### config.mk
export PLATFORM = ihp-sg13g2
export DESIGN_NAME = control_fsm
export DESIGN_NICKNAME = d
export VERILOG_FILES = /design/src/rtl/control_fsm.sv
export SDC_FILE = /design/constraint.sdc
export NUM_CORES = 1
export LEC_CHECK = 0
export BUFFER_PORTS_ARGS = -buffer_cell sg13g2_buf_2
export CAP_MARGIN = 40
export CELL_PAD_IN_SITES_DETAIL_PLACEMENT = 1
export CELL_PAD_IN_SITES_GLOBAL_PLACEMENT = 2
export CORE_MARGIN = 22
export CORE_UTILIZATION = 33
export DETAILED_ROUTE_END_ITERATION = 8
export PLACE_DENSITY = 0.89
export SYNTH_ARGS = -nofsm -noshare
export SYNTH_HDL_FRONTEND = slang
export SYNTH_SLANG_ARGS = --single-unit
### constraint.sdc
create_clock -name clk -period 2.85 [get_ports clk]
set_clock_uncertainty 0.15 [all_clocks]
set_input_delay 0 -clock clk [delete_from_list [all_inputs] [get_ports clk]]
set_output_delay 0 -clock clk [all_outputs]
set_load 0.1 [all_outputs]
### src/rtl/control_fsm.sv
// Multicycle controller for the 36-bit datapath: a Moore FSM that drives every datapath
// strobe and select, plus one Mealy term (the branch PC enable, qualified by zero).
module control_fsm #(
  parameter int OP_W  = 6,
  parameter int ALU_W = 3
) (
  input  logic             clk,
  input  logic             reset,
  input  logic [OP_W-1:0]  op,
  input  logic             zero,
  output logic             ir_write,
  output logic             pc_write,
  output logic             branch,
  output logic             rf_write,
  output logic             mem_to_reg,
  output logic             i_or_d,
  output logic             pc_src,
  output logic             alu_sel_a,
  output logic [1:0]       alu_sel_b,
  output logic [ALU_W-1:0] alu_op,
  output logic             mem_write,
  output logic             retire,
  output logic             halted,
  output logic             illegal
);

  typedef enum logic [3:0] {
    ST_RST     = 4'd0,
    ST_FETCH   = 4'd1,
    ST_DECODE  = 4'd2,
    ST_EXEC_R  = 4'd3,
    ST_EXEC_I  = 4'd4,
    ST_ALU_WB  = 4'd5,
    ST_MEM_RD  = 4'd6,
    ST_LOAD_WB = 4'd7,
    ST_MEM_WR  = 4'd8,
    ST_BR_CMP  = 4'd9,
    ST_JUMP    = 4'd10,
    ST_HALT    = 4'd11
  } state_t;

  typedef enum logic [3:0] {
    C_NOP   = 4'd0,
    C_RTYPE = 4'd1,
    C_ITYPE = 4'd2,
    C_LOAD  = 4'd3,
    C_STORE = 4'd4,
    C_BEQ   = 4'd5,
    C_JMP   = 4'd6,
    C_HALT  = 4'd7,
    C_ILL   = 4'd8
  } op_class_t;

  function automatic op_class_t classify(input logic [OP_W-1:0] o);
    op_class_t c;
    if (o == OP_W'(6'h00)) begin
      c = C_NOP;
    end else if (o[OP_W-1:3] == (OP_W-3)'(1)) begin
      c = C_RTYPE;
    end else if (o[OP_W-1:3] == (OP_W-3)'(2)) begin
      c = C_ITYPE;
    end else begin
      case (o)
        OP_W'(6'h20): c = C_LOAD;
        OP_W'(6'h21): c = C_STORE;
        OP_W'(6'h22): c = C_BEQ;
        OP_W'(6'h23): c = C_JMP;
        OP_W'(6'h3F): c = C_HALT;
        default:      c = C_ILL;
      endcase
    end
    return c;
  endfunction

  state_t           state_q, state_d;
  logic [ALU_W-1:0] alu_q, alu_d;
  logic             illegal_q, illegal_d;
  op_class_t        dec_class_s;

  assign dec_class_s = classify(op);
  assign illegal     = illegal_q;

  // State, latched ALU function and sticky illegal flag; reset returns to RST asynchronously.
  always_ff @(posedge clk or negedge reset) begin
    if (!reset) begin
      state_q   <= ST_RST;
      alu_q     <= '0;
      illegal_q <= 1'b0;
    end else begin
      state_q   <= state_d;
      alu_q     <= alu_d;
      illegal_q <= illegal_d;
    end
  end

  // Next-state and output decode; the ALU function is captured in DECODE so later op changes are ignored.
  always_comb begin
    state_d    = ST_RST;
    alu_d      = alu_q;
    illegal_d  = illegal_q;
    ir_write   = 1'b0;
    pc_write   = 1'b0;
    branch     = 1'b0;
    rf_write   = 1'b0;
    mem_to_reg = 1'b0;
    i_or_d     = 1'b0;
    pc_src     = 1'b0;
    alu_sel_a  = 1'b0;
    alu_sel_b  = 2'b00;
    alu_op     = '0;
    mem_write  = 1'b0;
    retire     = 1'b0;
    halted     = 1'b0;
    case (state_q)
      ST_RST: begin
        state_d = ST_FETCH;
      end
      ST_FETCH: begin
        ir_write = 1'b1;
        pc_write = 1'b1;
        state_d  = ST_DECODE;
      end
      ST_DECODE: begin
        alu_d = op[ALU_W-1:0];
        case (dec_class_s)
          C_NOP: begin
            retire  = 1'b1;
            state_d = ST_FETCH;
          end
          C_RTYPE: state_d = ST_EXEC_R;
          C_ITYPE: state_d = ST_EXEC_I;
          C_LOAD:  state_d = ST_MEM_RD;
          C_STORE: state_d = ST_MEM_WR;
          C_BEQ:   state_d = ST_BR_CMP;
          C_JMP:   state_d = ST_JUMP;
          C_HALT:  state_d = ST_HALT;
          default: begin
            illegal_d = 1'b1;
            state_d   = ST_HALT;
          end
        endcase
      end
      ST_EXEC_R: begin
        alu_sel_a = 1'b1;
        alu_sel_b = 2'b01;
        alu_op    = alu_q;
        state_d   = ST_ALU_WB;
      end
      ST_EXEC_I: begin
        alu_sel_a = 1'b1;
        alu_sel_b = 2'b10;
        alu_op    = alu_q;
        state_d   = ST_ALU_WB;
      end
      ST_ALU_WB: begin
        rf_write = 1'b1;
        retire   = 1'b1;
        state_d  = ST_FETCH;
      end
      ST_MEM_RD: begin
        i_or_d  = 1'b1;
        state_d = ST_LOAD_WB;
      end
      ST_LOAD_WB: begin
        rf_write   = 1'b1;
        mem_to_reg = 1'b1;
        retire     = 1'b1;
        state_d    = ST_FETCH;
      end
      ST_MEM_WR: begin
        i_or_d    = 1'b1;
        mem_write = 1'b1;
        retire    = 1'b1;
        state_d   = ST_FETCH;
      end
      ST_BR_CMP: begin
        alu_sel_a = 1'b1;
        alu_sel_b = 2'b01;
        alu_op    = ALU_W'(3'b001);
        branch    = 1'b1;
        pc_src    = 1'b1;
        pc_write  = zero;
        retire    = 1'b1;
        state_d   = ST_FETCH;
      end
      ST_JUMP: begin
        pc_src   = 1'b1;
        pc_write = 1'b1;
        retire   = 1'b1;
        state_d  = ST_FETCH;
      end
      ST_HALT: begin
        halted  = 1'b1;
        state_d = ST_HALT;
      end
      default: begin
        state_d = ST_RST;
      end
    endcase
  end

endmodule

# Yosys cells after proc, flatten, opt, wreduce, memory -nomap -nowiden
# Index checks and enable logic that the tools add are counted.
# Widths: inputs -> output; s select.
# classes
n_addsub	0
n_mul	0
div_mod_pow	0
magnitude_cmp	0
eq_ne	25
n_shift	0
mux	20
n_bitwise	1
n_reduce_logical	14
# op_table
op	count
$eq 4x3->1 const B	8
$eq 6x6->1 const B	5
$pmux 4 s7	1
$pmux 4 s6	1
$pmux 4 s5	1
$eq 4x2->1 const B	4
$eq 4x4->1 const B	4
$mux 4	3
$reduce_or 2->1	6
$mux 1	10
$eq 4x1->1 const B	2
$logic_not 4->1	2
$reduce_or 8->1	1
$logic_not 6->1	1
$pmux 3 s2	1
$reduce_or 6->1	1
$reduce_or 5->1	1
$pmux 1 s2	2
$pmux 2 s2	1
$eq 3x1->1 const B	1
$eq 3x2->1 const B	1
$reduce_or 3->1	1
$reduce_and 2->1	1
$not 1->1	1
# word_totals
register_bits	8
latchBits	0
ram_bits	0
mem_bits_ro	0
inputBits	9
out_inout_bits	17
word_cells	63
mem_count	0

# Depth between registers and ports, before layout
# Gate-level depths: netlist of the first run.
# logic_depth
word_depth	9
depth_mapped	5
ltp_nobuf	4

# Worst setup path after synthesis of the first run
# OpenSTA, ideal clock, no wires.
# synth_timing
path_kind	register -> register
startpoint	reg state_q[1]
endpoint	reg state_q[1]
setup_time_ps	117
arrival_time_ps	1647
required_ps	2583
setup_slack_ps	937
path_stages_with_launch	5
n_path_buf	0
synth_period_minus_slack_ps	1913
path_cell_list	dfrbpq_1 > nand2b_1 > nor3_1 > or2_1 > a21o_1
# synth_via
elab_chain_len	3
word_cells_on_any_way	15
cone_classes	eq/ne: 11; mux: 1; reduce/logical: 3
# synth_lines
element	line_no	text
start: declaration	75	state_t state_q, state_d;
start signal: assignment	90	state_q <= state_d;
$eq 4x4->1, or another cell as far along	114	case (state_q)
$reduce_or 6->1 (no source line) / $reduce_or 2->1 (equally long branches)	--	
$pmux 4 s6 (*)	114	
net state_d[1]	75	
# Mark *: on every way through the listed nets, which the timed path passes. The rest lies on a longest branch.
# A chain may end at the register's enable or synchronous reset.

# Worst setup path in the final report of the first run
# layout_timing
startpoint	reg state_q[3]
endpoint	out alu_sel_a
# layout_via
elab_chain_len	3
word_cells_on_any_way	5
cone_classes	eq/ne: 3; mux: 1; reduce/logical: 1
# layout_lines
element	line_no	text
$eq 4x4->1, or another cell as far along	114	
$reduce_or 3->1 (no source line) (*)	--	
$mux 1 (*)	114	
end: declaration	18	output logic alu_sel_a,
# Mark *: on every way between the ends. The rest lies on a longest branch, timed or not.

==> results.yml, run 1 <==
setup_path:
  r2r_end: "state_q[0]"
  worstSetupPathType: "flop to output pin"
  cp_max_fo: 6
  reg2reg_setup_slack_ns: 1.63
  reg2reg_depth: 5
  critPathLaunch: "state_q[3]"
  critPathLaunchType: "flop"
  critical_path.endpoint: "alu_sel_a"
  rr_startpoint: "state_q[2]"
  required_ns: 2.70
  critPathArrivalTime_ns: 1.22
  setup.worst_path.end_class: "output pin"
power_and_ir_drop:
  leakage_nw: 132
  power_uw: 900
  power_density_nw_per_um2: 557
  ir_drop_v: 0.00196
sta:
  finalCriticalPeriod_ns: 1.37
  finalSetupTns_ns: 0
  tightest_slew_ns: 0.220
  clock.fmax_mhz: 732
  drv_slew: 0
  relSlewSlack_pct: 91.2
  finalHoldViolCount: 0
  timing.final.crit_share_pct: 48.0
  drv_fanout: 0
  setup_viol: 0
  rsz0062_at_grt: "no"
cts:
  cts_setup_buffers: 0
  cts_max_path_buffers: 2
  post_cts_resized: 0
  h-tree-depth: 1
  cts_buffers: 3
  clockRootBuffer: "buf_2"
  cts_tree: "done"
  clock_latency_ns: 0.14
  cts.sinks: 8
  path_clk_slew_ns: 0.05
layout:
  final_cell_mix: "28 x buf_2, 15 x nor2_1, 9 x nor2b_1, 9 x a21oi_1, 9 x buf_1"
  final_common_cell: "buf_2"
  drive_gt1_share_pct: 22.4
  diodes: 0
  fin_nets: 145
  final_cell_area_um2: 1620
  syn2layout_area_growth_pct: 19.1
route:
  ant_nets: 0
  vias: 769
  drt-initial-drc-count: 32
  routed_wl_mm: 3.15
  wire_per_inst_um: 23.5
  drc: 0
  highest_layer: "Metal4"
  vias_per_cell: 5.74
  metal2_length_mm: 1.90
  dr_wl_metal4_um: 11
  wl_metal3_mm: 1.25
  first_pass_iters: 4
global_route:
  antenna_found_initial: 0
  overflow: 0
  grt_pass1_vias: 796
  grt_start_max_net_pins: 9
  grt_usage_pct: 3.63
  grt_pass1_wl_mm: 4.92
status:
  status: "completed"
synthesis:
  yosysSeqAreaShare_pct: 28.9
  avgSynthCellArea_um2: 13.6
  ys_warn_count: 1
  yosysUniqueCellTypes: 28
  syn-cell-area_um2: 1360
  synthCells: 100
  synth_seq_cells: 8
  syn_nets: 109
die:
  initial_core_util_pct: 35.2
  fp.dieH_um: 108
  n_tap_cell: 0
  die_area_um2: 11700
  rows: 16
  num_io_pins: 26
  die_w_um: 108
  fp.coreArea_um2: 3860
placement:
  routabilityCongestion: 0.517
  hpwl_mm: 2.63
  placed_area_um2: 1520
  io_buffers: 25
flow_run:
  maxCapViolCount: 0
min_path:
  hp-class: "primary input to flop"
==> where the power goes <==
part / internal [mW] / switching, mW / total (mW)
Clock: 0.0208 / 0.0218 / 0.0426
Combinational: 0.153 / 0.456 / 0.609
Sequential: 0.220 / 0.0281 / 0.249
==> layout make-up <==
class / instances / area [µm²]
Sequential cell: 8 / 392
Clock buffer: 3 / 27.2
Timing Repair Buffer: 38 / 357
Fill cell: 304 / 2240
Inverter: 5 / 27.2
Multi-Input combinational cell: 80 / 813
==> worst max-delay path, cell delays in order, from the launching register on <==
cell      delay (ns)
dfrbpq_1        0.24
buf_1           0.14
nand2b_1        0.17
nor2_1          0.13
a21oi_1         0.06
o21ai_1         0.10
buf_2           0.23
==> worst min-delay path by stage <==
stage                 endpoint  depth (start not counted)  startpoint
floorplan             alu_q[0]                          0       reset
global placement      alu_q[0]                          2       op[0]
detailed placement    alu_q[0]                          2       op[0]
CTS                 state_q[0]                          3       op[5]
global route        state_q[0]                          3       op[5]
finish              state_q[0]                          3       op[5]
==> synthesized netlist by cell type (all sizes together) <==
cell	number	area (µm²)
nor2	15	109
a21oi	9	81.6
nor2b	9	81.6
dfrbpq	8	392
buf	7	125
nor3	6	54.4
o21ai	6	54.4
inv	5	27.2
a21o	4	50.8
nand2b	4	36.3
a221oi	3	43.5
and2	3	27.2
mux2	3	54.4
nand2	3	25.4
nand4	2	21.8
nor4	2	32.7
or2	2	18.1
or4	2	29.0
xnor2	2	29.0
and4	1	14.5
nand3	1	9.07
nand3b	1	12.7
or3	1	12.7
xor2	1	14.5
==> layer usage <==
layer | up-vias | global-route usage, %
Metal1 | 421 | -
Metal2 | 344 | 10.2
Metal3 | 4 | 5.00
Metal4 | 0 | 0
Metal5 | - | 0
==> repair_timing <==
| action | in CTS | in global routing |
|---|---|---|
| endpoints found under the hold margin | 11 | 0 |
| setup endpoints to repair | 0 | 0 |
| hold buffers | 4 | 0 |
==> metrics by stage <==
| stage | std cells | utilization [%] | setup slack (ns) | hold slack (ns) |
|---|---|---|---|---|
| after floorplan | 100 | - | 0.937 | -0.0530 |
| after detailed placement | 127 | 39.5 | 1.63 | 0.0993 |
| after CTS | 134 | 41.9 | 1.48 | 0.0107 |
| after global placement | 127 | 39.5 | 1.64 | 0.0973 |
| after global routing | 134 | 41.9 | 1.37 | 0.0174 |
| final | 134 | 41.9 | 1.48 | 0.0129 |
==> flip-flops by register name (all words and copies together), names as in the netlist <==
signal and flops:
state_q 4, illegal 1, alu_q 3
==> kinds of logic (layout without fill, tap and decap cells) <==
group / Yosys count / in the layout / synth area share (%)
AOI/OAI and AO/OA: 22 / 22 / 17.0
xor gates and xnor gates: 3 / 3 / 3.21
buffers and inverters: 12 / 46 / 11.2
DFF: 8 / 8 / 28.9
muxes: 3 / 3 / 4.01
and+or+nand+nor: 52 / 52 / 35.7
Note: power is estimated with default switching activity, not from simulation.
==> inputs of run 2 (changes only) <==
- CORE_UTILIZATION: 33 -> 31
- PLACE_DENSITY: 0.89 -> 0.84
- clock period: 2.85 -> 1.3 ns (I/O delays scaled with it)
==> run 2 against run 1 <==
Against the previous run:
- worst setup slack got worse by 1.4 ns
- first-iteration DRC count increased by 100%
- combinational power increased to 2.6 times the previous value
- via count increased by 4.0%
- power increased to 2.5 times the previous value
- sequential cell count unchanged
- register-to-register slack got worse by 1.5 ns
- sequential share of layout area decreased by 2.7 points
- critical path depth increased by 1
- clock power increased to 2.7 times the previous value
- critical path type is now primary input to output pin
- critical endpoint is now retire
==> results.yml, run 2 (synthesis results as in run 1) <==
status:
  status: "completed"
min_path:
  min_path_cells: 4
  min_to: "state_q[1]"
  hp-class: "primary input to flop"
  hold_start: "op[3]"
global_route:
  grt_usage_pct: 4.15
  grt_start_max_net_pins: 9
  grt_pass1_wl_mm: 5.67
  antenna_found_initial: 0
  overflow: 0
  grt_pass1_vias: 888
sta:
  drv_slew: 0
  setup_viol: 0
  timing.final.crit_share_pct: 93.4
  drv_fanout: 0
  relSlewSlack_pct: 91.2
  tightest_slew_ns: 0.220
  finalCriticalPeriod_ns: 1.21
  clock.fmax_mhz: 823
  finalHoldViolCount: 0
route:
  routed_wl_mm: 3.52
  wl_metal3_mm: 1.30
  ant_nets: 0
  dr_wl_metal4_um: 11
  highest_layer: "Metal4"
  drc: 0
  drt-initial-drc-count: 65
  metal2_length_mm: 2.21
  wire_per_inst_um: 25.5
  first_pass_iters: 4
  vias: 800
  vias_per_cell: 5.80
layout:
  final_common_cell: "buf_2"
  final_cell_mix: "25 x buf_2, 12 x nor2_1, 9 x a21oi_1, 9 x buf_1, 8 x nor2b_1"
  largest_register: "state_q"
  drive_gt1_share_pct: 33.3
  largest_register_ffs: 4
  diodes: 0
  syn2layout_area_growth_pct: 36.1
  final_cell_area_um2: 1850
  fin_nets: 148
setup_path:
  rr_startpoint: "state_q[1]"
  critPathArrivalTime_ns: 1.06
  required_ns: 1.15
  cp_max_fo: 5
  reg2reg_depth: 4
  worstSetupPathType: "primary input to output pin"
  r2r_end: "illegal"
  reg2reg_setup_slack_ns: 0.16
  critPathLaunchType: "primary input"
  setup.worst_path.end_class: "output pin"
power_and_ir_drop:
  ir_drop_v: 0.00601
  leakage_nw: 147
  power_mw: 2.27
  power_density_nw_per_um2: 1230
cts:
  clock_latency_ns: 0.16
  path_clk_slew_ns: 0.05
  clockRootBuffer: "buf_2"
  cts_buffers: 3
  cts_tree: "done"
  cts_max_path_buffers: 2
  h-tree-depth: 1
  cts.sinks: 8
die:
  initial_core_util_pct: 32.1
  die_area_um2: 12100
  fp.dieH_um: 110
  fp.coreArea_um2: 4230
  num_io_pins: 26
  die_w_um: 110
  rows: 17
  n_tap_cell: 0
placement:
  io_buffers: 25
  routabilityCongestion: 0.486
  hpwl_mm: 2.74
  placed_area_um2: 1690
flow_run:
  maxCapViolCount: 0
[run 2: worst max path at each step]
stage                from    endpoint  slack (ns)  depth (start not counted)
4_1_cts        state_q[0]   alu_sel_a      0.0009                          6
3_5_place_dp   state_q[2]   alu_sel_a        0.18                          5
3_3_place_gp   state_q[0]   alu_sel_a        0.19                          6
2_1_floorplan  state_q[1]  state_q[1]        -0.1                          4
5_1_grt        state_q[2]      retire      -0.007                          5
6_report            op[5]      retire        0.09                          7
[run 2: repair_timing]
item,4_1_cts,5_1_grt
endpoints found under the hold margin,12,0
pin swaps,0,1
resized for setup,0,7
setup buffers,2,0
endpoints found under the setup margin,1,6
hold buffers,5,0
[run 2: report_power, final]
part           switching (mW)  internal (mW)
Combinational            1.05          0.534
Clock                  0.0586         0.0543
Sequential             0.0825          0.490
[run 2: worst max-delay path, stage by stage]
cell and delay, ns:
dlygate4sd3_1 0.36, buf_2 0.10, nor2_1 0.08, a21oi_1 0.09
nor3_1 0.12, or2_2 0.10, buf_2 0.21
[run 2: per-layer routing]
metal   GRT usage [%]  vias to the layer above
Metal1              -                      427
Metal2           12.3                      371
Metal3           5.25                        2
Metal4              0                        0
Metal5              0                        -
[run 2: layout make-up]
| type | count | area [µm²] |
|---|---|---|
| Clock buffer | 4 | 34.5 |
| Fill cell | 311 | 2380 |
| Inverter | 5 | 29.0 |
| Multi-Input combinational cell | 80 | 858 |
| Sequential cell | 8 | 397 |
| Timing Repair Buffer | 41 | 528 |
[run 2: through the flow]
stage               hold slack [ns]  cells  utilization [%]  worst slack [ns]  setup TNS (ns)
CTS                          0.0166    138             43.0          0.000866               0
global route                 0.0190    138             43.7          -0.00687        -0.00687
global placement              0.102    127             39.9             0.188               0
floorplan                   -0.0530    100                -           -0.0986          -0.262
finish                      0.00595    138             43.7            0.0852               0
detailed placement            0.101    127             39.9             0.181               0
==> inputs of run 3 (changes only) <==
- ABC_AREA: unset -> 1
- BUFFER_PORTS_ARGS: -buffer_cell sg13g2_buf_2 -> unset
- CORE_AREA: unset -> 22 22 85 88
- CORE_MARGIN: 22 -> unset
- CORE_UTILIZATION: 31 -> unset
- DIE_AREA: unset -> 0 0 107 110
- DONT_BUFFER_PORTS: unset -> 1
- PLACE_DENSITY: 0.84 -> 0.74
==> run 3 against run 2 <==
Against the previous run:
- critical path depth shrank 2
- critical path type is now flop to output pin
- global-route usage shrank 0.64 points
- die area shrank 3.0%
- non-clock buffer count shrank 14
- worst setup slack lost 0.022 ns
- count of clock-buffer cells in the layout is the same
- first-iteration DRC count shrank 52%
==> results.yml, run 3 <==
status:
  status: "completed"
setup_path:
  cp_max_fo: 5
  cp_slowest_cell: "dfrbpq_2"
  r2r_end: "alu_q[1]"
  setup.worst_path.end_class: "output pin"
  rr_startpoint: "state_q[0]"
  worstSetupPathType: "flop to output pin"
  required_ns: 1.15
  critPathLaunchType: "flop"
  reg2reg_depth: 7
  crit_buf_inv: 2
  critPathArrivalTime_ns: 1.09
  reg2reg_setup_slack_ns: 0.16
  cp_slowest_stage_delay_ns: 0.22
  cp_cell_sequence: "inv_1 -> nand4_1 -> nor2b_2 -> o21ai_1 -> buf_8"
  cp_top_family: "simple AND/OR/NAND/NOR gates"
layout:
  fin_nets: 138
  largest_register: "state_q"
  diodes: 0
  syn2layout_area_growth_pct: 42.3
  finish.utilization_pct: 41.3
  final_cell_area_um2: 1670
  largest_register_ffs: 4
  final_common_cell: "nand2_1"
  final_cell_mix: "19 x nand2_1, 11 x buf_2, 10 x inv_1, 10 x nor2_1"
  drive_gt1_share_pct: 35.9
cts:
  h-tree-depth: 1
  cts_tree: "done"
  path_clk_slew_ns: 0.05
  clock_latency_ns: 0.14
  cts.sinks: 8
  cts_max_path_buffers: 2
  cts_buffers: 3
  clockRootBuffer: "buf_2"
synthesis:
  syn_nets: 107
  synth_commonest_cells: "22 x nand2_1, 13 x nor2_1, 12 x inv_1"
  synth_top_area_share_pct: 33.4
  yosysSeqAreaShare_pct: 33.4
  synth_seq_cells: 8
  synth-main-ff-cell: "dfrbpq_1"
  yosysUniqueCellTypes: 22
  avgSynthCellArea_um2: 12.0
  synth_largest_area_cell: "dfrbpq_1"
  syn-cell-area_um2: 1170
  synthTopCellsByArea: "dfrbpq_1 33%, nand2_1 14%, nor2_1 8.0%"
  yosysMostFrequentCell: "nand2_1"
  synthCells: 98
  ys_warn_count: 1
die:
  die_area_um2: 11800
  initial_core_util_pct: 29.0
  die_w_um: 107
  fp.dieH_um: 110
  num_io_pins: 26
  fp.coreArea_um2: 4040
  rows: 17
  n_tap_cell: 0
global_route:
  overflow: 0
  grt_usage_pct: 3.51
  grt_pass1_vias: 723
  antenna_found_initial: 0
  grt_start_max_net_pins: 9
  grt_pass1_wl_mm: 4.60
power_and_ir_drop:
  ir_drop_v: 0.00783
  leakage_nw: 147
  power_density_nw_per_um2: 1310
  power_mw: 2.18
route:
  first_pass_iters: 2
  drc: 0
  ant_nets: 0
  vias: 653
  routed_wl_mm: 2.95
  wire_per_inst_um: 23.1
  drt-initial-drc-count: 31
  vias_per_cell: 5.10
sta:
  drv_fanout: 0
  drv_slew: 0
  finalHoldViolCount: 0
  finalSetupTns_ns: 0
  tightest_slew_ns: 0.420
  clock.fmax_mhz: 808
  setup_viol: 0
  relSlewSlack_pct: 83.2
  timing.final.crit_share_pct: 95.2
  rsz0062_at_grt: "no"
  finalCriticalPeriod_ns: 1.24
placement:
  hpwl_mm: 2.51
  routabilityCongestion: 0.492
  io_buffers: 0
  placed_area_um2: 1500
flow_run:
  maxCapViolCount: 0
min_path:
  min_path_cells: 5
  min_to: "state_q[0]"
  hp-class: "primary input to flop"
  hold_start: "op[0]"
[run 3: cell count changes after synthesis, sizes merged, moves of 2 or more]
| cell | change |
|---|---|
| or4 | -2 |
| a21oi | -2 |
| nand2 | +21 |
| and2 | -3 |
| buf | -6 |
| a221oi | -3 |
| xnor2 | -2 |
| inv | +10 |
| mux2 | -3 |
| a21o | -4 |
| nand3 | +3 |
| nor2b | -4 |
| nand2b | +2 |
[run 3: worst max-delay path by stage]
stage	startpoint	to	slack, ns	depth (start not counted)
floorplan	state_q[1]	pc_write	-0.37	3
global placement	state_q[0]	alu_q[1]	0.18	6
detailed placement	state_q[0]	alu_q[1]	0.14	6
CTS	state_q[3]	alu_op[0]	0.02	5
global route	state_q[3]	alu_op[0]	0.002	5
finish	state_q[3]	alu_op[0]	0.06	5
[run 3: routing by layer]
| layer | wire length, µm | global-route usage (%) | vias to the layer above |
|---|---|---|---|
| Metal4 | 0 | 0 | 0 |
| Metal3 | 1110 | 4.62 | 0 |
| Metal2 | 1850 | 10.0 | 279 |
| Metal5 | 0 | 0 | - |
| Metal1 | - | - | 374 |
[run 3: worst reg2reg max path: cells and delay by family, from the launching register on]
kind | cells | stage delay (ns)
AO/OA/AOI/OAI | 1 | 0.07
buffers and inverters | 3 | 0.34
flip-flops | 1 | 0.22
AND/OR/NAND/NOR | 3 | 0.25
[run 3: cell families after synthesis]
logic type | Yosys count | synth area share [%]
DFF | 8 | 33.4
AOI/OAI and AO/OA | 12 | 9.29
buffers and inverters | 16 | 10.4
and+or+nand+nor | 62 | 46.9
[run 3: where the power goes]
group | switching [mW] | total, mW | internal [mW]
logic | 1.01 | 1.51 | 0.499
clock network | 0.0503 | 0.105 | 0.0541
registers | 0.0707 | 0.562 | 0.492
[run 3: through the flow]
stage	hold slack (ns)	setup WS, ns	instances
floorplan	-0.0530	-0.368	98
global placement	-0.0487	0.181	115
detailed placement	-0.0485	0.139	115
CTS	0.000664	0.0243	126
global route	0.0336	0.00207	128
finish	0.000506	0.0630	128
[run 3: area by class of cell]
| class | count | area, µm² |
|---|---|---|
| Clock buffer | 4 | 34.5 |
| Timing Repair Buffer | 27 | 437 |
| Fill cell | 312 | 2370 |
| Inverter | 15 | 109 |
| Sequential cell | 8 | 399 |
| Multi-Input combinational cell | 74 | 688 |
[run 3: what timing repair did]
item | 4_1_cts | 5_1_grt
setup endpoints to repair | 0 | 2
setup buffers | 0 | 2
endpoints found under the hold margin | 14 | 0
hold buffers | 7 | 0
gates resized for setup | 0 | 0
